Note: the PDK is modified. The flow below ran on ASAP7 with modified .lib files, in which the cells' delays, pin capacitances and power were randomly rescaled. The results are therefore not those of the original ASAP7. The other PDK files (.lef, .gds, wire RC) are unchanged.

[src/rtl/core_wb_queue.sv]
// Writeback queue between execute and the GP register file: two in-order enqueue
// lanes, up to two retirements per cycle, plus a pending-write query for hazard checks.
package core_wb_pkg;
    typedef logic [4:0]  reg_num;
    typedef logic [31:0] word;

    localparam reg_num R0 = '0;

    typedef struct packed {
        logic   ready;
        reg_num rd;
        word    value;
    } wb_line;
endpackage

module core_wb_queue
    import core_wb_pkg::*;
#(
    parameter int unsigned DEPTH = 4
) (
    input  logic   clk,
    input  logic   rst,
    input  logic   in_a_valid,
    input  reg_num in_a_rd,
    input  word    in_a_value,
    output logic   in_a_ready,
    input  logic   in_b_valid,
    input  reg_num in_b_rd,
    input  word    in_b_value,
    output logic   in_b_ready,
    input  logic   stall,
    input  logic   flush,
    output wb_line wr_a,
    output wb_line wr_b,
    input  reg_num pend_q,
    output logic   pend,
    output logic   busy
);
    localparam int unsigned PW = (DEPTH > 1) ? $clog2(DEPTH) : 1;
    localparam int unsigned CW = $clog2(DEPTH + 1);

    typedef logic [PW-1:0] ptr_t;
    typedef logic [CW-1:0] cnt_t;

    // Advance a pointer by k (k <= 2 < DEPTH+...), wrapping modulo DEPTH.
    function automatic ptr_t ptr_add(input ptr_t p, input int unsigned k);
        int unsigned s;
        s = 32'(p) + k;
        if (s >= DEPTH) s = s - DEPTH;
        return s[PW-1:0];
    endfunction

    ptr_t   head_q, head_d;
    ptr_t   tail_q, tail_d;
    cnt_t   count_q, count_d;

    reg_num rd_mem_q  [DEPTH];
    word    val_mem_q [DEPTH];

    logic       store_a, store_b;
    logic       ret_a, ret_b;
    logic [1:0] enq_num, deq_num;
    ptr_t       head1, tail1, b_slot;

    // Readiness looks only at the registered count, never at this cycle's retirement.
    assign in_a_ready = !flush && (count_q <= cnt_t'(DEPTH - 1));
    assign in_b_ready = !flush && (count_q <= cnt_t'(DEPTH - 2));

    assign store_a = in_a_valid && in_a_ready && (in_a_rd != R0);
    assign store_b = in_b_valid && in_b_ready && (in_b_rd != R0);
    assign enq_num = {1'b0, store_a} + {1'b0, store_b};

    assign ret_a   = !stall && !flush && (count_q != '0);
    assign ret_b   = ret_a && (count_q >= cnt_t'(2));
    assign deq_num = {1'b0, ret_a} + {1'b0, ret_b};

    assign head1  = ptr_add(head_q, 1);
    assign tail1  = ptr_add(tail_q, 1);
    assign b_slot = store_a ? tail1 : tail_q;

    assign wr_a = '{ready: ret_a, rd: rd_mem_q[head_q], value: val_mem_q[head_q]};
    assign wr_b = '{ready: ret_b, rd: rd_mem_q[head1],  value: val_mem_q[head1]};

    assign busy = (count_q != '0);

    // NOTE: every variable written in always_comb gets a default first, so no latch is inferred.
    always_comb begin
        head_d  = ptr_add(head_q, 32'(deq_num));
        tail_d  = ptr_add(tail_q, 32'(enq_num));
        count_d = count_q + cnt_t'(enq_num) - cnt_t'(deq_num);
        if (flush) begin
            head_d  = '0;
            tail_d  = '0;
            count_d = '0;
        end
    end

    always_comb begin
        pend = 1'b0;
        for (int unsigned i = 0; i < DEPTH; i++) begin
            if (i < 32'(count_q) && rd_mem_q[ptr_add(head_q, i)] == pend_q) pend = 1'b1;
        end
        if (pend_q == R0) pend = 1'b0;
    end

    // NOTE: sequential state is updated with non-blocking assignments only.
    always_ff @(posedge clk or posedge rst) begin
        if (rst) begin
            head_q  <= '0;
            tail_q  <= '0;
            count_q <= '0;
        end else begin
            head_q  <= head_d;
            tail_q  <= tail_d;
            count_q <= count_d;
        end
    end

    // NOTE: the entry storage is not reset; count gates every read that matters.
    always_ff @(posedge clk) begin
        if (store_a) begin
            rd_mem_q[tail_q]  <= in_a_rd;
            val_mem_q[tail_q] <= in_a_value;
        end
        if (store_b) begin
            rd_mem_q[b_slot]  <= in_b_rd;
            val_mem_q[b_slot] <= in_b_value;
        end
    end
endmodule

[config.mk]
export PLATFORM = asap7
export DESIGN_NAME = core_wb_queue
export DESIGN_NICKNAME = d
export VERILOG_FILES = /design/src/rtl/core_wb_queue.sv
export SDC_FILE = /design/constraint.sdc
export NUM_CORES = 1
export LEC_CHECK = 0
export BUFFER_PORTS_ARGS = -buffer_cell BUFx4_ASAP7_75t_R
export CAP_MARGIN = 25
export CORE_ASPECT_RATIO = 1.4
export CORE_MARGIN = 1
export CORE_UTILIZATION = 25
export CORNER = WC
export DETAILED_ROUTE_END_ITERATION = 6
export GPL_TIMING_DRIVEN = 0
export PLACE_DENSITY = 0.43
export SYNTH_ARGS = -nofsm -noshare
export SYNTH_HDL_FRONTEND = slang
export SYNTH_SLANG_ARGS = --single-unit
export WC_NLDM_LIB_FILES = /design/modified/asap7sc7p5t_AO_RVT_SS_nldm_211120.lib /design/modified/asap7sc7p5t_INVBUF_RVT_SS_nldm_220122.lib /design/modified/asap7sc7p5t_OA_RVT_SS_nldm_211120.lib /design/modified/asap7sc7p5t_SIMPLE_RVT_SS_nldm_211120.lib /design/modified/asap7sc7p5t_SEQ_RVT_SS_nldm_220123.lib
[constraint.sdc]
# times in ps, capacitances in fF
create_clock -name clk -period 1960 [get_ports clk]
set_input_delay 392 -clock clk [delete_from_list [all_inputs] [get_ports clk]]
set_output_delay 392 -clock clk [all_outputs]
set_load 1 [all_outputs]
[asap7_excerpts/config.mk]
# Excerpt of asap7/config.mk
# The design's config.mk overrides what is set with ?=.
export DONT_USE_CELLS          = *x1p*_ASAP7* *xp*_ASAP7*
export DONT_USE_CELLS          += SDF* ICG*
export PLACE_DENSITY ?= 0.60
export MIN_ROUTING_LAYER       ?= M2
export MIN_CLK_ROUTING_LAYER   ?= M4
export MAX_ROUTING_LAYER       ?= M7
[asap7_excerpts/tech.lef]
# Excerpt of asap7/lef/asap7_tech_1x_201209.lef
LAYER M2
  TYPE ROUTING ;
  DIRECTION HORIZONTAL ;
  WIDTH 0.018 ;
  PITCH 0.045 0.036 ;
END M2
LAYER M3
  TYPE ROUTING ;
  DIRECTION VERTICAL ;
  PITCH 0.036 ;
  WIDTH 0.018 ;
END M3
LAYER M4
  TYPE ROUTING ;
  DIRECTION HORIZONTAL ;
  PITCH 0.048 ;
  WIDTH 0.024 ;
END M4
LAYER M5
  TYPE ROUTING ;
  DIRECTION VERTICAL ;
  PITCH 0.048 ;
  WIDTH 0.024 ;
END M5
LAYER M6
  TYPE ROUTING ;
  DIRECTION HORIZONTAL ;
  PITCH 0.064 ;
  WIDTH 0.032 ;
END M6
LAYER M7
  TYPE ROUTING ;
  DIRECTION VERTICAL ;
  PITCH 0.064 ;
  WIDTH 0.032 ;
  TYPE ROUTING ;
  DIRECTION VERTICAL ;
END M7
# Excerpt of asap7/lef/asap7sc7p5t_28_R_1x_220121a.lef
SITE asap7sc7p5t
  CLASS CORE ;
  SIZE 0.054 BY 0.270 ;
END asap7sc7p5t
[asap7_excerpts/setRC.tcl]
# Excerpt of asap7/setRC.tcl
# Resistance in kohm and capacitance in fF, per um of wire. Final timing uses extracted values instead.
set_layer_rc -layer M2 -resistance 4.62311E-02 -capacitance 1.84542E-01
set_layer_rc -layer M3 -resistance 3.63251E-02 -capacitance 1.53955E-01
set_layer_rc -layer M4 -resistance 2.03083E-02 -capacitance 1.89434E-01
set_layer_rc -layer M5 -resistance 1.93005E-02 -capacitance 1.71593E-01
set_layer_rc -layer M6 -resistance 1.18619E-02 -capacitance 1.76146E-01
set_layer_rc -layer M7 -resistance 1.25311E-02 -capacitance 1.47030E-01
set_wire_rc -signal -resistance 3.23151E-02 -capacitance 1.73323E-01
set_wire_rc -clock -resistance 5.13971E-02 -capacitance 1.44549E-01
[asap7_excerpts/modified/cells.lib]
/* Modified .lib (not the original ASAP7 values) */
/* An excerpt, not the whole library; the values are the modified ones that the flow read. It holds,
   for a selection of cell families, the type with the most instances after synthesis (run 1). It
   also covers part of the worst setup path after layout (run 1). Some of that path's arcs have
   their delay table, with only the index points near the path's slews and loads. Of an arc's
   conditions, only those that set its delay on the path are kept. Further tables are examples, with
   their first few index points only. All files have the units and conditions of the first. Other
   cells, attributes and tables are omitted. */
/* /design/modified/asap7sc7p5t_AO_RVT_SS_nldm_211120.lib (modified) */
library (asap7sc7p5t_AO_RVT_SS_nldm_211120) {
  delay_model : table_lookup;
  capacitive_load_unit (1,ff);
  leakage_power_unit : "1pW";
  time_unit : "1ps";
  voltage_unit : "1V";
  nom_voltage : 0.63;
  lu_table_template (delay_template_7x7_x1) {
    variable_1 : input_net_transition;
    variable_2 : total_output_net_capacitance;
  }
  power_lut_template (power_template_7x7_x1) {
    variable_1 : input_transition_time;
    variable_2 : total_output_net_capacitance;
  }
  cell (AO21x1_ASAP7_75t_R) {
    area : 0.08748;
    leakage_power () {
      value : 2521;
    }
    pin (Y) {
      direction : output;
      function : "(A1 * A2) + (B)";
      timing () {
        related_pin : "B";
        timing_sense : positive_unate;
        timing_type : combinational;
        when : "(!A1 * A2)";
        cell_fall (delay_template_7x7_x1) {
          index_1 ("20, 40");
          index_2 ("0.72, 1.44, 2.88");
          values ( \
            "50.257, 56.9287, 68.3533", \
            "57.0347, 63.7098, 75.1709" \
          );
        }
      }
      internal_power () {
        related_pin : "B";
        when : "(!A1 * !A2)";
        rise_power (power_template_7x7_x1) {
          index_1 ("5, 10, 20");
          index_2 ("0.72, 1.44, 2.88");
          values ( \
            "0.0528431, 0.0545766, 0.0559014", \
            "0.0513124, 0.053113, 0.054563", \
            "0.0484981, 0.0500913, 0.0518952" \
          );
        }
      }
    }
    pin (A1) {
      direction : input;
      capacitance : 0.612262;
      rise_capacitance : 0.612262;
      fall_capacitance : 0.603401;
    }
    pin (A2) {
      direction : input;
      capacitance : 0.62862;
      rise_capacitance : 0.628337;
      fall_capacitance : 0.62862;
    }
    pin (B) {
      direction : input;
      capacitance : 0.629678;
      rise_capacitance : 0.625156;
      fall_capacitance : 0.629678;
    }
  }
  cell (AOI21x1_ASAP7_75t_R) {
    area : 0.11664;
    pin (Y) {
      direction : output;
      function : "(!A1 * !B) + (!A2 * !B)";
      timing () {
        related_pin : "A2";
        timing_sense : negative_unate;
        timing_type : combinational;
        cell_rise (delay_template_7x7_x1) {
          index_1 ("10, 20, 40");
          index_2 ("0.72, 1.44");
          values ( \
            "23.406, 30.0633", \
            "27.1038, 33.7592", \
            "32.8926, 40.604" \
          );
        }
      }
    }
    pin (A1) {
      direction : input;
      capacitance : 1.22505;
      rise_capacitance : 1.21476;
      fall_capacitance : 1.22505;
    }
    pin (A2) {
      direction : input;
      capacitance : 1.05357;
      rise_capacitance : 1.05357;
      fall_capacitance : 1.05089;
    }
    pin (B) {
      direction : input;
      capacitance : 1.26896;
      rise_capacitance : 1.26896;
      fall_capacitance : 1.26645;
    }
  }
}
/* /design/modified/asap7sc7p5t_INVBUF_RVT_SS_nldm_220122.lib (modified) */
library (asap7sc7p5t_INVBUF_RVT_SS_nldm_211120) {
  lu_table_template (delay_template_7x7_x1) {
    variable_1 : input_net_transition;
    variable_2 : total_output_net_capacitance;
  }
  cell (BUFx2_ASAP7_75t_R) {
    area : 0.0729;
    leakage_power () {
      value : 1735.03;
    }
    pin (Y) {
      direction : output;
      function : "A";
    }
    pin (A) {
      direction : input;
      capacitance : 0.54702;
      rise_capacitance : 0.54702;
      fall_capacitance : 0.546885;
    }
  }
  cell (BUFx4_ASAP7_75t_R) {
    area : 0.10206;
    pin (Y) {
      direction : output;
      function : "A";
      timing () {
        related_pin : "A";
        timing_sense : positive_unate;
        timing_type : combinational;
        cell_rise (delay_template_7x7_x1) {
          index_1 ("5, 10, 20, 40, 80");
          index_2 ("2.88, 5.76, 11.52");
          values ( \
            "26.8102, 31.5783, 39.8279", \
            "28.1945, 32.9882, 41.2326", \
            "31.1024, 35.885, 44.1195", \
            "37.2474, 42.0004, 50.2314", \
            "47.8462, 52.7002, 60.9377" \
          );
        }
      }
    }
    pin (A) {
      direction : input;
      capacitance : 0.552296;
      rise_capacitance : 0.552296;
      fall_capacitance : 0.551486;
    }
  }
  cell (INVx1_ASAP7_75t_R) {
    area : 0.04374;
    leakage_power () {
      value : 898.091;
    }
    pin (Y) {
      direction : output;
      function : "!A";
      timing () {
        related_pin : "A";
        timing_sense : negative_unate;
        timing_type : combinational;
        cell_rise (delay_template_7x7_x1) {
          index_1 ("5, 10");
          index_2 ("0.72, 1.44");
          values ( \
            "8.84307, 13.0147", \
            "10.4179, 14.6183" \
          );
        }
      }
    }
    pin (A) {
      direction : input;
      capacitance : 0.659793;
      rise_capacitance : 0.659793;
      fall_capacitance : 0.659048;
    }
  }
}
/* /design/modified/asap7sc7p5t_OA_RVT_SS_nldm_211120.lib (modified) */
library (asap7sc7p5t_OA_RVT_SS_nldm_211120) {
  lu_table_template (delay_template_7x7_x1) {
    variable_1 : input_net_transition;
    variable_2 : total_output_net_capacitance;
  }
  power_lut_template (power_template_7x7_x1) {
    variable_1 : input_transition_time;
    variable_2 : total_output_net_capacitance;
  }
  cell (OA211x2_ASAP7_75t_R) {
    area : 0.11664;
    leakage_power () {
      value : 2222.27;
    }
    pin (Y) {
      direction : output;
      function : "(A1 * B * C) + (A2 * B * C)";
      internal_power () {
        related_pin : "C";
        when : "(!A1 * A2 * B)";
        rise_power (power_template_7x7_x1) {
          index_1 ("5, 10");
          index_2 ("1.44, 2.88");
          values ( \
            "0.118247, 0.121346", \
            "0.117691, 0.120799" \
          );
        }
      }
    }
    pin (A1) {
      direction : input;
      capacitance : 0.457043;
      rise_capacitance : 0.454555;
      fall_capacitance : 0.457043;
    }
    pin (A2) {
      direction : input;
      capacitance : 0.486217;
      rise_capacitance : 0.486217;
      fall_capacitance : 0.485763;
    }
    pin (B) {
      direction : input;
      capacitance : 0.368591;
      rise_capacitance : 0.368591;
      fall_capacitance : 0.363534;
    }
    pin (C) {
      direction : input;
      capacitance : 0.378908;
      rise_capacitance : 0.378908;
      fall_capacitance : 0.371952;
    }
  }
  cell (OA31x2_ASAP7_75t_R) {
    area : 0.2187;
    pin (Y) {
      direction : output;
      function : "(A1 * B1) + (A2 * B1) + (A3 * B1)";
      timing () {
        related_pin : "B1";
        timing_sense : positive_unate;
        timing_type : combinational;
        when : "(A1 * !A2 * !A3)";
        cell_fall (delay_template_7x7_x1) {
          index_1 ("20, 40, 80");
          index_2 ("1.44, 2.88");
          values ( \
            "58.9357, 66.9068", \
            "68.7407, 76.6951", \
            "86.8165, 94.7609" \
          );
        }
      }
    }
    pin (A1) {
      direction : input;
      capacitance : 0.829362;
      rise_capacitance : 0.819311;
      fall_capacitance : 0.829362;
    }
    pin (A2) {
      direction : input;
      capacitance : 0.833663;
      rise_capacitance : 0.825942;
      fall_capacitance : 0.833663;
    }
    pin (A3) {
      direction : input;
      capacitance : 1.01413;
      rise_capacitance : 1.01413;
      fall_capacitance : 1.01096;
    }
    pin (B1) {
      direction : input;
      capacitance : 0.47082;
      rise_capacitance : 0.47082;
      fall_capacitance : 0.465062;
    }
  }
}
/* /design/modified/asap7sc7p5t_SIMPLE_RVT_SS_nldm_211120.lib (modified) */
library (asap7sc7p5t_SIMPLE_RVT_SS_nldm_211120) {
  lu_table_template (delay_template_7x7_x1) {
    variable_1 : input_net_transition;
    variable_2 : total_output_net_capacitance;
  }
  cell (AND2x2_ASAP7_75t_R) {
    area : 0.08748;
    leakage_power () {
      value : 3907.14;
    }
    pin (Y) {
      direction : output;
      function : "(A * B)";
      timing () {
        related_pin : "A";
        timing_sense : positive_unate;
        timing_type : combinational;
        cell_rise (delay_template_7x7_x1) {
          index_1 ("5, 10");
          index_2 ("1.44, 2.88");
          values ( \
            "32.0147, 38.434", \
            "33.628, 40.0441" \
          );
        }
      }
    }
    pin (A) {
      direction : input;
      capacitance : 0.425121;
      rise_capacitance : 0.425121;
      fall_capacitance : 0.415296;
    }
    pin (B) {
      direction : input;
      capacitance : 0.465869;
      rise_capacitance : 0.465394;
      fall_capacitance : 0.465869;
    }
  }
  cell (FAx1_ASAP7_75t_R) {
    area : 0.20412;
    leakage_power () {
      value : 2529.18;
    }
    pin (CON) {
      direction : output;
      function : "(!A * !B) + (!A * !CI) + (!B * !CI)";
      timing () {
        related_pin : "A";
        timing_sense : negative_unate;
        timing_type : combinational;
        cell_rise (delay_template_7x7_x1) {
          index_1 ("5, 10, 20");
          index_2 ("0.72, 1.44, 2.88");
          values ( \
            "31.6363, 41.757, 61.8285", \
            "33.4843, 43.636, 63.7555", \
            "36.7485, 46.9363, 67.037" \
          );
        }
      }
    }
    pin (SN) {
      direction : output;
      function : "(A * B * !CI) + (A * !B * CI) + (!A * B * CI) + (!A * !B * !CI)";
    }
    pin (A) {
      direction : input;
      capacitance : 1.81593;
      rise_capacitance : 1.81593;
      fall_capacitance : 1.81237;
    }
    pin (B) {
      direction : input;
      capacitance : 1.98695;
      rise_capacitance : 1.98585;
      fall_capacitance : 1.98695;
    }
    pin (CI) {
      direction : input;
      capacitance : 1.50779;
      rise_capacitance : 1.50282;
      fall_capacitance : 1.50779;
    }
  }
  cell (NAND2x1_ASAP7_75t_R) {
    area : 0.08748;
    leakage_power () {
      value : 1397.26;
    }
    pin (Y) {
      direction : output;
      function : "(!A) + (!B)";
      timing () {
        related_pin : "A";
        timing_sense : negative_unate;
        timing_type : combinational;
        cell_rise (delay_template_7x7_x1) {
          index_1 ("5, 10");
          index_2 ("0.72, 1.44, 2.88");
          values ( \
            "18.5683, 24.4561, 35.9835", \
            "20.6079, 26.5462, 38.1215" \
          );
        }
      }
    }
    pin (A) {
      direction : input;
      capacitance : 0.82316;
      rise_capacitance : 0.82316;
      fall_capacitance : 0.794254;
    }
    pin (B) {
      direction : input;
      capacitance : 0.822755;
      rise_capacitance : 0.822673;
      fall_capacitance : 0.822755;
    }
  }
  cell (NOR2x1_ASAP7_75t_R) {
    area : 0.08748;
    leakage_power () {
      value : 1393.11;
    }
    pin (Y) {
      direction : output;
      function : "(!A * !B)";
      timing () {
        related_pin : "B";
        timing_sense : negative_unate;
        timing_type : combinational;
        cell_fall (delay_template_7x7_x1) {
          index_1 ("20, 40, 80");
          index_2 ("0.72, 1.44");
          values ( \
            "16.696, 20.8235", \
            "22.2455, 27.8658", \
            "30.1254, 38.0384" \
          );
        }
      }
    }
    pin (A) {
      direction : input;
      capacitance : 0.817978;
      rise_capacitance : 0.79439;
      fall_capacitance : 0.817978;
    }
    pin (B) {
      direction : input;
      capacitance : 0.831419;
      rise_capacitance : 0.831419;
      fall_capacitance : 0.82992;
    }
  }
  cell (OR2x2_ASAP7_75t_R) {
    area : 0.08748;
    leakage_power () {
      value : 2793.54;
    }
    pin (Y) {
      direction : output;
      function : "(A) + (B)";
    }
    pin (A) {
      direction : input;
      capacitance : 0.421;
      rise_capacitance : 0.413532;
      fall_capacitance : 0.421;
    }
    pin (B) {
      direction : input;
      capacitance : 0.433271;
      rise_capacitance : 0.433271;
      fall_capacitance : 0.432375;
    }
  }
  cell (OR4x1_ASAP7_75t_R) {
    area : 0.10206;
    pin (Y) {
      direction : output;
      function : "(A) + (B) + (C) + (D)";
      timing () {
        related_pin : "D";
        timing_sense : positive_unate;
        timing_type : combinational;
        cell_fall (delay_template_7x7_x1) {
          index_1 ("20, 40");
          index_2 ("0.72, 1.44, 2.88");
          values ( \
            "85.3781, 94.4127, 108.849", \
            "89.9353, 98.9805, 113.405" \
          );
        }
      }
    }
    pin (A) {
      direction : input;
      capacitance : 0.493049;
      rise_capacitance : 0.493049;
      fall_capacitance : 0.490541;
    }
    pin (B) {
      direction : input;
      capacitance : 0.453793;
      rise_capacitance : 0.448098;
      fall_capacitance : 0.453793;
    }
    pin (C) {
      direction : input;
      capacitance : 0.450209;
      rise_capacitance : 0.443173;
      fall_capacitance : 0.450209;
    }
    pin (D) {
      direction : input;
      capacitance : 0.467202;
      rise_capacitance : 0.458609;
      fall_capacitance : 0.467202;
    }
  }
  cell (TIEHIx1_ASAP7_75t_R) {
    area : 0.04374;
    leakage_power () {
      value : 1.06081;
    }
    pin (H) {
      direction : output;
      function : "1";
    }
  }
  cell (XNOR2x2_ASAP7_75t_R) {
    area : 0.16038;
    leakage_power () {
      value : 3542.36;
    }
    pin (Y) {
      direction : output;
      function : "(A * B) + (!A * !B)";
      timing () {
        related_pin : "A";
        timing_sense : positive_unate;
        timing_type : combinational;
        when : "B";
        cell_rise (delay_template_7x7_x1) {
          index_1 ("5, 10, 20");
          index_2 ("1.44, 2.88, 5.76");
          values ( \
            "29.6478, 35.1193, 44.5732", \
            "30.8782, 36.3517, 45.8064", \
            "33.3033, 38.7667, 48.2244" \
          );
        }
      }
    }
    pin (A) {
      direction : input;
      capacitance : 0.775884;
      rise_capacitance : 0.775184;
      fall_capacitance : 0.775884;
    }
    pin (B) {
      direction : input;
      capacitance : 0.73856;
      rise_capacitance : 0.73856;
      fall_capacitance : 0.665337;
    }
  }
}
/* /design/modified/asap7sc7p5t_SEQ_RVT_SS_nldm_220123.lib (modified) */
library (asap7sc7p5t_SEQ_RVT_SS_nldm_220123) {
  lu_table_template (delay_template_7x7) {
    variable_1 : input_net_transition;
    variable_2 : total_output_net_capacitance;
  }
  power_lut_template (passive_power_template_7x1) {
    variable_1 : input_transition_time;
  }
  cell (DFFHQNx1_ASAP7_75t_R) {
    area : 0.2916;
    leakage_power () {
      value : 2644.52;
    }
    pin (QN) {
      direction : output;
      function : "IQN";
      timing () {
        related_pin : "CLK";
        timing_sense : non_unate;
        timing_type : rising_edge;
        cell_rise (delay_template_7x7) {
          index_1 ("5, 10");
          index_2 ("0.72, 1.44, 2.88");
          values ( \
            "84.739, 94.1377, 109.528", \
            "86.9616, 96.3539, 111.751" \
          );
        }
      }
    }
    pin (CLK) {
      direction : input;
      capacitance : 0.406441;
      rise_capacitance : 0.406376;
      fall_capacitance : 0.406441;
      internal_power () {
        when : "(!D * !QN)";
        fall_power (passive_power_template_7x1) {
          index_1 ("5, 10, 20");
          values ( \
            "0.38812, 0.386311, 0.382788" \
          );
        }
      }
    }
    pin (D) {
      direction : input;
      capacitance : 0.477501;
      rise_capacitance : 0.477501;
      fall_capacitance : 0.471978;
    }
    ff (IQN,IQNN) {
      clocked_on : "CLK";
      next_state : "!D";
    }
  }
}
The following results are with the modified .lib, not the original.
* Use of the excerpt's cells after synthesis (run 1)
** Instances and area
- AO21x1 :: count 186, area 16.271 µm²
- NOR2x1 :: count 185, area 16.184 µm²
- DFFHQNx1 :: count 148, area 43.157 µm²
- OA211x2 :: count 144, area 16.796 µm²
- INVx1 :: count 122, area 5.336 µm²
- BUFx2 :: count 103, area 7.509 µm²
- NAND2x1 :: count 81, area 7.086 µm²
- OR2x2 :: count 69, area 6.036 µm²
- AND2x2 :: count 29, area 2.537 µm²
- XNOR2x2 :: count 20, area 3.208 µm²
- AOI21x1 :: count 16, area 1.866 µm²
- OR4x1 :: count 3, area 0.306 µm²
- OA31x2 :: count 1, area 0.219 µm²
- FAx1 :: count 1, area 0.204 µm²
- TIEHIx1 :: count 1, area 0.044 µm²
- other types (28) :: count 197, area 27.308 µm²
- total :: count 1306, area 154.067 µm²

* Worst setup path after layout (run 1), arc by arc
With extracted wires. A load is pins plus wire; the timer also models wire resistance, so a delay can differ from the table's value at that load.
** Launch
- Kind :: input to output
- Arrival at the input port :: 392.0 ps
** Arcs
- BUFx4 :: arc A->Y, edge in and out rise->rise, input wire delay 0.0 ps, input slew 0.1 ps, output load 6.00 fF, arc delay 30.3 ps, output arrival 422.4 ps
- NOR2x1 :: arc B->Y, edge in and out rise->fall, input wire delay 0.6 ps, input slew 25.6 ps, output load 1.31 fF, arc delay 21.9 ps, output arrival 444.9 ps
- OA211x2 :: arc C->Y, edge in and out fall->fall, input wire delay 0.1 ps, input slew 27.9 ps, output load 0.66 fF, arc delay 77.1 ps, output arrival 522.1 ps
- AO21x1 :: arc B->Y, edge in and out fall->fall, input wire delay 0.0 ps, input slew 26.1 ps, output load 1.11 fF, arc delay 55.9 ps, output arrival 578.0 ps
- OR4x1 :: arc D->Y, edge in and out fall->fall, input wire delay 0.2 ps, input slew 28.7 ps, output load 0.56 fF, arc delay 85.3 ps, output arrival 663.5 ps
- OR4x1 :: arc D->Y, edge in and out fall->fall, input wire delay 0.0 ps, input slew 28.9 ps, output load 0.72 fF, arc delay 87.3 ps, output arrival 750.9 ps
- OA31x2 :: arc B1->Y, edge in and out fall->fall, input wire delay 0.1 ps, input slew 31.3 ps, output load 1.19 fF, arc delay 63.1 ps, output arrival 814.1 ps
- AOI21x1 :: arc A2->Y, edge in and out fall->rise, input wire delay 0.1 ps, input slew 24.5 ps, output load 0.76 fF, arc delay 28.7 ps, output arrival 842.9 ps
- BUFx4 :: arc A->Y, edge in and out rise->rise, input wire delay 0.1 ps, input slew 35.8 ps, output load 1.24 fF, arc delay 33.2 ps, output arrival 876.2 ps
** End of the path
- Arrival time :: 876.3 ps
- Data required time :: 1568.0 ps
- Slack :: 691.7 ps

The following results are with the modified .lib, not the original.
==> impl_results.md, run 1 <==
- Die W: 23.0 µm
- Final HPWL DP: 3900 µm
- Routed WL: 5300 µm
- Worst rel slew slack: 58.3%
- Cell Pwr Density: 2530 nW/µm²
- #FFs+latches synth: 155
- Die area: 721 µm²
- Peak supply drop: 0.667 mV
- Root Driver: BUFx8
- 1st-iter DRT viols: 356
- Post-CTS Repair Setup Buffers: 0
- CP startpoint: pend_q[2]
- DRC: 0
- Worst hold path type: reg -> reg
- DR WL/cell: 3.08 µm
- Worst Setup End Kind: primary output
- Fin. max-slew vios: 0
- Initial Utilization: 25.2%
- Core footprint: 611 µm²
- Async SR Flop Fraction: 4.52%
- Largest net degree at the start of global routing: 17
- XOR/XNOR Fraction of Synth Area: 2.51%
- Post-DRT Antenna Nets: 0
- Routability cong.: 0.575
- Antenna diode count: 0
- RSZ-0062 raised after global routing: false
- Total CTS buffers: 17
- Cell Area, Synth: 154 µm²
- Top Ports: 165
- Cells after synthesis: 1,306
- Reg2reg end: count_q[2]$_DFF_PP0_
- Commonest cells post-synth: AO21x1 (186), NOR2x1 (185), DFFHQNx1 (148), OA211x2 (144), INVx1 (122)
- Crit Path Max Fanout: 7
- Synth unique cells: 43
- Critical Path RT: 1568 ps
- Site Rows: 108
- Final period util: 64.7%
- Critical Path Start Type: input port
- Largest family of logic cells by synthesized area: compound AO/OA/AOI/OAI gates
- Max clock buf depth: 2
- Worst r2r src: count_q[1]$_DFF_PP0_
- MaxCap Viol Count: 0
- GRT Residual Overflow: 0
- CTS tree: done
- Post-synth top area share: 28.0%
- Area after DPL: 177 µm²
- Crit path DAT: 876 ps
- Design Area, Final: 184 µm²
- Post-synthesis sequential area ratio: 29.7%
- I/O Buffers: 163
- Top-count cell post-synth: AO21x1
- Synth Warn #: 1
- Most area-consuming cells after synthesis: DFFHQNx1 (28%), OA211x2 (11%), AO21x1 (11%), NOR2x1 (11%), AO221x1 (7.2%)
- Compound-Gate Fraction of Synth Area: 32.5%
- H-tree depth: 4
- Setup Crit Path Kind: in -> out
- Leading area contributor after synthesis: DFFHQNx1
- Vias in the first global route: 11,700
- TritonRoute pass-1 iters: 4
- Total Neg Setup Slack: 0 ps
- Share of cells above drive strength 1: 41.8%
- Synth Flop Type: DFFHQNx1
- Max Clk Rate: 0.788 GHz
- FF-to-FF setup slack: 1243 ps
- Layout Nets: 1,580
- First-pass GRT wire length: 7480 µm
- GRT Util Overall: 8.71%
- Filler cells: 2,946
- # resized after CTS: 0
- Post-CTS Hold Fix Bufs: 0
- Crit path to: pend
- Period minus WS final: 1268 ps
- Synthesis-to-finish area growth: 19.6%
- Depth of the worst register-to-register path: 11
- CTS clock-pin slew for the worst setup and hold paths: 14 ps
- DIE HEIGHT: 31.4 µm
- DR vias: 12,700
- Avg Cell Area, Syn: 0.118 µm²
- Final hold violation count: 0
- Static leakage: 2500 nW
- Clock sinks: 155
- Worst-Margin Slew: 133 ps
- Final Skew: 7.69 ps
- Outcome: complete, no violations
- Vias/cell: 7.39
- Simple-Gate Fraction of Synth Area: 23.7%
- # setup viols final: 0
- Area share of fa/ha/maj cells after synthesis: 0.218%
- Clk Latency, worst-skew pair: 93 ps
- Fin Hold WS: 116 ps
[worst min path at each step]
stage | from | endpoint | slack, ps | cells after the start
6_report | rd_mem_q[1][1]$_DFFE_PP_ | rd_mem_q[1][1]$_DFFE_PP_ | 116 | 1
5_1_grt | rd_mem_q[1][1]$_DFFE_PP_ | rd_mem_q[1][1]$_DFFE_PP_ | 122 | 1
4_1_cts | rd_mem_q[1][1]$_DFFE_PP_ | rd_mem_q[1][1]$_DFFE_PP_ | 115 | 1
3_5_place_dp | rd_mem_q[1][1]$_DFFE_PP_ | rd_mem_q[1][1]$_DFFE_PP_ | 114 | 1
3_3_place_gp | rd_mem_q[1][1]$_DFFE_PP_ | rd_mem_q[1][1]$_DFFE_PP_ | 116 | 1
2_1_floorplan | rd_mem_q[1][1]$_DFFE_PP_ | rd_mem_q[1][1]$_DFFE_PP_ | 108 | 1
[routing by layer]
layer / wire length, µm / global-route usage, % / vias to the layer above
M5: 154 / 1.95 / 2
M7: 15 / 0.620 / -
M2: 2110 / 19.4 / 7146
M6: 8 / 0.364 / 2
M1: - / - / 4842
M3: 2660 / 18.2 / 644
M4: 355 / 1.93 / 94
[worst max-delay path, stage by stage]
cell and delay, ps:
BUFx4 30, NOR2x1 22, OA211x2 77, AO21x1 56, OR4x1 85, OR4x1 87
OA31x2 63, AOI21x1 29, BUFx4 33
[final cells by class]
cell class,count,area (µm²),share of cell area [%]
inverter,123,5.39,2.93
multi-input combinational,884,90.9,49.3
buffer,143,11.9,6.48
clock buffer,26,6.60,3.58
tap,216,6.30,3.42
timing repair buffer,163,16.6,9.03
sequential,155,45.8,24.9
clock inverter,5,0.365,0.198
tie,7,0.306,0.166
[through the flow]
step                      util, %  cells  worst slack [ps]  power (mW)
after floorplan                 -   1312               765       0.321
after global placement       29.0   1691               687       0.394
after detailed placement     29.0   1691               688       0.394
after CTS                    30.2   1722               687       0.471
after global routing         30.2   1722               676       0.488
final                        30.2   1722               692       0.467
[cell families after synthesis]
group	after synthesis
AOI/OAI and AO/OA	452
and+or+nand+nor	406
buffers and inverters	266
DFF	155
xor gates and xnor gates	24
adders and majority gates	2
other	1
[state kept, by name, summed over array words and instances (netlist names)]
name and flops:
count_q 3, head_q 2, tail_q 2, rd_mem_q 20, val_mem_q 128
[layout by cell type (no fill, tap or decap), drive strengths merged]
| cell | count |
|---|---|
| BUF | 332 |
| AND4 | 4 |
| DFFHQN | 148 |
| TIEHI | 7 |
| OR5 | 3 |
| INV | 128 |
| AOI221 | 1 |
| NAND2 | 83 |
| OR3 | 7 |
| AOI22 | 1 |
| AOI21 | 16 |
| XOR2 | 3 |
| FA | 1 |
| AND2 | 32 |
| AO221 | 76 |
| OA211 | 144 |
| NOR3 | 3 |
| AO222 | 1 |
| NAND3 | 3 |
| OA22 | 6 |
| OR4 | 3 |
| AOI211 | 3 |
| OR2 | 69 |
| MAJ | 1 |
| OAI21 | 6 |
| AO21 | 186 |
| OA31 | 1 |
| XNOR2 | 21 |
| OA21 | 10 |
| NOR2 | 185 |
| AND3 | 14 |
| DFFASRHQN | 7 |
| AO211 | 1 |
[power by group]
part | internal, mW | switching (mW)
Combinational | 0.117 | 0.113
Clock | 0.0434 | 0.0317
Sequential | 0.123 | 0.0352
(Power assumes the default switching activity.)
==> run 2, diff against run 1 <==
Settings changed: PLACE_DENSITY 0.43 to 0.45.
Clock period 1960 ps to 1089 ps, I/O delays scaled along.
The following results are with the modified .lib, not the original.
==> impl_results.md, run 2 (synthesized netlist as in run 1, its figures left out) <==
- Final hold violation count: 0 (unchanged)
- 1st-iter DRT viols: 444 (+25%)
- Worst-Margin Slew: 131 ps (-2.94 ps)
- Share of cells above drive strength 1: 41.8% (about the same)
- Clock sinks: 155 (unchanged)
- H-tree depth: 4 (unchanged)
- Setup Crit Path Kind: reg -> out
- Crit path DAT: 771 ps (-105 ps)
- Clk Latency, worst-skew pair: 94 ps (about the same)
- GRT Util Overall: 8.66% (-0.050 points)
- Post-CTS Repair Setup Buffers: 0 (unchanged)
- Largest net degree at the start of global routing: 17 (unchanged)
- Antenna diode count: 0 (unchanged)
- Worst rel slew slack: 59.2% (+0.92 points)
- First-pass GRT wire length: 7460 µm (-0.25%)
- I/O Buffers: 163 (unchanged)
- Area after DPL: 177 µm² (unchanged)
- Fin. max-slew vios: 0 (unchanged)
- Max reg flops: 128 (unchanged)
- Core footprint: 611 µm² (unchanged)
- Final period util: 90.8%
- Post-DRT Antenna Nets: 0 (unchanged)
- Total Neg Setup Slack: 0 ps (unchanged)
- DR vias: 12,900 (+1.1%)
- Peak supply drop: 1.19 mV (+78%)
- Commonest non-fill, non-tap cell in the layout: AO21x1
- # setup viols final: 0 (unchanged)
- Cell Pwr Density: 4560 nW/µm² (+80%)
- RSZ-0062 raised after global routing: false
- Largest delay share family, worst path: compound AO/OA/AOI/OAI gates
- Filler cells: 2,914 (-1.1%)
- Worst hold path type: reg -> reg
- Worst Setup End Kind: primary output
- DIE HEIGHT: 31.4 µm (unchanged)
- Post-CTS Hold Fix Bufs: 0 (unchanged)
- MaxCap Viol Count: 0 (unchanged)
- Outcome: complete, no violations
- Most flops, register: val_mem_q
- Buf/Inv on CP: 4 (+2)
- DRC: 0 (unchanged)
- Synthesis-to-finish area growth: 19.5% (about the same)
- Top Registers: val_mem_q (128), rd_mem_q (20), count_q (3)
- Initial Utilization: 25.2% (unchanged)
- Most used cells in the layout excluding fill and tap cells: AO21x1 (186), NOR2x1 (185), BUFx4 (163), DFFHQNx1 (148), OA211x2 (144)
- Total CTS buffers: 17 (unchanged)
- CP cell instances: BUFx3 -> BUFx3 -> BUFx2 -> AND2x2 -> AOI21x1 -> AND3x1 -> AOI211x1 -> OA211x2 -> AOI22x1 -> AOI21x1 -> BUFx4
- Finished Layout Cells: 1,721 (-0.058%)
- Max Clk Rate: 1.01 GHz
- Critical Path RT: 871 ps (-697 ps)
- Design Area, Final: 184 µm² (about the same)
- CTS clock-pin slew for the worst setup and hold paths: 14 ps (about the same)
- Routability cong.: 0.562 (-2.1%)
- Utilization after layout: 30.1% (about the same)
- Die area: 721 µm² (unchanged)
- Root Driver: BUFx8
- Multi-input logic area: 90.9 µm² (unchanged)
- Site Rows: 108 (unchanged)
- Post-Place Cells: 1,691 (unchanged)
- TritonRoute pass-1 iters: 4 (unchanged)
- Static leakage: 2500 nW (about the same)
- Layout Nets: 1,580 (unchanged)
- DR WL/cell: 3.07 µm (-0.36%)
- Final Skew: 8.25 ps (+0.567 ps)
- Vias in the first global route: 11,800 (+0.91%)
- Final HPWL DP: 3860 µm (-1.0%)
- Sequential cell area: 45.8 µm² (unchanged)
- Largest stage delay, worst path: 149 ps (+62 ps)
- Fin Hold WS: 115 ps (-1.01 ps)
- Crit Path Max Fanout: 10 (+3)
- CTS tree: done
- Max clock buf depth: 2 (unchanged)
- Critical Path Start Type: flop
- Die W: 23.0 µm (unchanged)
- Vias/cell: 7.48 (+1.2%)
- Period minus WS final: 989 ps
- Routed WL: 5280 µm (-0.42%)
- Top Ports: 165 (unchanged)
- GRT Residual Overflow: 0 (unchanged)
- # resized after CTS: 0 (unchanged)
- Slowest CP cell: DFFASRHQNx1
[run 2: final timing paths]
path	start	endpoint	slack (ps)	depth (start not counted)
min reg2reg	rd_mem_q[1][1]$_DFFE_PP_	rd_mem_q[1][1]$_DFFE_PP_	115	1
max in group asynchronous	rst	tail_q[1]$_DFF_PP0_	917	2
min	rd_mem_q[1][1]$_DFFE_PP_	rd_mem_q[1][1]$_DFFE_PP_	115	1
max reg2reg	count_q[0]$_DFF_PP0_	count_q[2]$_DFF_PP0_	375	11
max	head_q[0]$_DFF_PP0_	pend	100	11
min in group asynchronous	rst	count_q[0]$_DFF_PP0_	138	2
[run 2: area by class of cell]
class                      count  share of cell area (%)
buffer                       143                    6.48
clock buffer                  24                    3.51
clock inverter                 6                   0.230
inverter                     123                    2.93
multi-input combinational    884                    49.4
sequential                   155                    24.9
tap                          216                    3.42
tie                            7                   0.166
timing repair buffer         163                    9.03
[run 2: report_power, final]
part           total (mW)  leakage (nW)  internal (mW)  switching (mW)
logic               0.418          1970          0.211           0.204
clock network       0.135           135         0.0773          0.0576
registers           0.286           396          0.222          0.0636
total               0.839          2500          0.511           0.325
[run 2: stage by stage]
step | total power [mW] | setup slack, ps
finish | 0.839 | 99.9
global route | 0.877 | 71.8
CTS | 0.844 | 96.3
detailed placement | 0.708 | 166
global placement | 0.707 | 165
floorplan | 0.576 | 243
[run 2: routing by layer]
metal / wire (µm) / global-route usage, % / vias to the layer above
M7: 0 / 0 / -
M6: 0 / 0 / 0
M5: 164 / 2.32 / 2
M4: 351 / 1.91 / 95
M3: 2680 / 18.5 / 651
M2: 2080 / 19.1 / 7285
M1: - / - / 4841
==> run 3, diff against run 2 <==
Settings changed: CORE_UTILIZATION 25 to 53, PLACE_DENSITY 0.45 to 0.79.
The following results are with the modified .lib, not the original.
==> impl_results.md, run 3 (synthesized netlist as in run 1, its figures left out) <==
- Worst Setup End Kind: primary output
- Vias/cell: 7.87 (+5.3%)
- Clock sinks: 155 (unchanged)
- DR vias: 13,000 (+1.2%)
- Reg2reg end: count_q[2]$_DFF_PP0_
- Sequential cell area: 45.8 µm² (unchanged)
- Worst r2r src: count_q[1]$_DFF_PP0_
- First-pass GRT wire length: 6330 µm (-15%)
- Synthesis-to-finish area growth: 16.9%
- RSZ-0062 raised after global routing: false
- CP cell instances: BUFx3 -> BUFx3 -> BUFx2 -> AND2x2 -> AOI21x1 -> AND3x1 -> AOI211x1 -> OA211x2 -> AOI22x1 -> AOI21x1 -> BUFx4
- Slowest CP cell: DFFASRHQNx1
- Top Ports: 165 (unchanged)
- Final period util: 92.1% (+1.3 points)
- CTS tree: done
- FF-to-FF setup slack: 382 ps (+7 ps)
- Cell Pwr Density: 4430 nW/µm² (-2.7%)
- Utilization after layout: 62.8% (+33 points)
- Crit path to: pend
- Period minus WS final: 1003 ps (+13.9 ps)
- Post-CTS Repair Setup Buffers: 0 (unchanged)
- Combinational Power Share: 51.6% (+1.8 points)
- Die area: 364 µm² (-50%)
- Share of cells above drive strength 1: 41.9% (+0.077 points)
- Routability cong.: 0.604 (+7.3%)
- CP startpoint: head_q[0]$_DFF_PP0_
- DRC: 0 (unchanged)
- DR WL/cell: 2.59 µm (-16%)
- H-tree depth: 4 (unchanged)
- Routed WL: 4280 µm (-19%)
- Clk Latency, worst-skew pair: 103 ps (+9 ps)
- Final hold violation count: 0 (unchanged)
- Setup Crit Path Kind: reg -> out
- Largest net degree at the start of global routing: 17 (unchanged)
- Worst-Margin Slew: 139 ps (+8.46 ps)
- Fin Hold WS: 117 ps (+2.45 ps)
- Largest stage delay, worst path: 147 ps (about the same)
- CTS clock-pin slew for the worst setup and hold paths: 19 ps (+5 ps)
- Crit Path Max Fanout: 10 (unchanged)
- Antenna diode count: 0 (unchanged)
- Static leakage: 2460 nW (-1.8%)
- Int Power: 483 µW (-5.5%)
- Die W: 16.4 µm (-29%)
- Max clock buf depth: 2 (unchanged)
- Layout Nets: 1,580 (unchanged)
- Filler cells: 1,603 (-45%)
- Core footprint: 287 µm² (-53%)
- Peak supply drop: 1.49 mV (+25%)
- I/O Buffers: 163 (unchanged)
- Post-CTS Hold Fix Bufs: 0 (unchanged)
- Worst hold path type: reg -> reg
- GRT Util Overall: 14.1% (+5.5 points)
- Net Switching: 313 µW (-3.7%)
- TritonRoute pass-1 iters: 5 (+1)
- Critical Path RT: 871 ps (about the same)
- Vias in the first global route: 12,100 (+2.3%)
- Total Neg Setup Slack: 0 ps (unchanged)
- Share of total power in the clock network: 12.7% (-3.4 points)
- Sw Ratio: 39.2% (+0.45 points)
- Final Skew: 8.13 ps (-0.122 ps)
- GRT Residual Overflow: 0 (unchanged)
- Max reg flops: 128 (unchanged)
- Worst rel slew slack: 56.6% (-2.6 points)
- Depth of the worst register-to-register path: 11 (unchanged)
- Outcome: complete, no violations
- MaxCap Viol Count: 0 (unchanged)
- # resized after CTS: 0 (unchanged)
- Site Rows: 74 (-31%)
- Max Clk Rate: 0.997 GHz (-1.4%)
- Total CTS buffers: 17 (unchanged)
- DIE HEIGHT: 22.2 µm (-29%)
- Root Driver: BUFx4
- # setup viols final: 0 (unchanged)
- Sequential power share: 35.7% (+1.6 points)
- Hold Crit Start: rd_mem_q[1][2]$_DFFE_PP_
- Most used cells in the layout excluding fill and tap cells: AO21x1 (186), NOR2x1 (185), BUFx4 (164), DFFHQNx1 (148), OA211x2 (144)
- Top Registers: val_mem_q (128), rd_mem_q (20), count_q (3)
- Critical Path Start Type: flop
- Commonest non-fill, non-tap cell in the layout: AO21x1
- Post-DRT Antenna Nets: 0 (unchanged)
- Initial Utilization: 53.7% (+28 points)
- Final HPWL DP: 3140 µm (-19%)
- Most flops, register: val_mem_q
- Multi-input logic area: 90.9 µm² (unchanged)
- 1st-iter DRT viols: 488 (+9.9%)
- Crit path DAT: 785 ps (+14 ps)
- Fin. max-slew vios: 0 (unchanged)
## run 3: cell count changes in the layout (fill, tap and decap cells not counted)
cell | before | now
INVx2 | 2 | 1
BUFx8 | 6 | 1
BUFx10 | 1 | 18
BUFx4 | 163 | 164
BUFx2 | 104 | 106
BUFx16f | 16 | 0
INVx4 | 0 | 2
INVx3 | 5 | 7
## run 3: critical path: cells and delay by family (launching register included)
kind,cells,cell delay [ps]
AOI/OAI and AO/OA,5,248
DFF,1,147
buffers and inverters,4,174
and+or+nand+nor,2,108
## run 3: layout make-up
cell class,instances,share of cell area [%]
multi-input cells,884,50.4
flip-flops and latches,155,25.4
repair buffers,163,9.24
plain buffers,143,6.63
inverters,123,2.99
well taps,148,2.40
clock buffers,23,2.31
clock inverters,9,0.380
tie cells,7,0.170
## run 3: how the worst min path moves through the flow
stage / endpoint / slack (ps) / cells past startpoint
CTS: rd_mem_q[1][2]$_DFFE_PP_ / 115 / 1
floorplan: rd_mem_q[1][1]$_DFFE_PP_ / 108 / 1
detailed placement: rd_mem_q[1][2]$_DFFE_PP_ / 114 / 1
global placement: rd_mem_q[1][2]$_DFFE_PP_ / 113 / 1
global route: count_q[1]$_DFF_PP0_ / 120 / 2
finish: rd_mem_q[1][2]$_DFFE_PP_ / 117 / 1
## run 3: per-stage QoR
stage	power, mW	setup slack (ps)	instances	instance area (µm²)
after floorplan	0.576	243	1312	154
after detailed placement	0.697	152	1623	175
after global routing	0.828	62.0	1655	180
after CTS	0.797	87.8	1655	180
after global placement	0.692	154	1623	175
final	0.798	86.0	1655	180
## run 3: routing by layer
layer / part of all wire, % / wire length, µm / GRT usage [%] / vias to the layer above
M3: 53 / 2270 / 32.4 / 1186
M6: 0 / 0 / 0 / 0
M4: 14 / 610 / 3.17 / 170
M1: - / - / - / 4844
M5: 3.6 / 156 / 3.85 / 0
M7: 0 / 0 / 0 / -
M2: 29 / 1240 / 28.4 / 6832
## run 3: power groups by stage
| stage | Clock (mW) | Combinational, mW | Sequential, mW |
|---|---|---|---|
| 6_report | 0.101 | 0.412 | 0.285 |
| 5_1_grt | 0.105 | 0.433 | 0.290 |
| 4_1_cts | 0.101 | 0.411 | 0.285 |
| 3_5_place_dp | 0 | 0.409 | 0.287 |
| 3_3_place_gp | 0 | 0.405 | 0.287 |
| 2_1_floorplan | 0 | 0.296 | 0.280 |
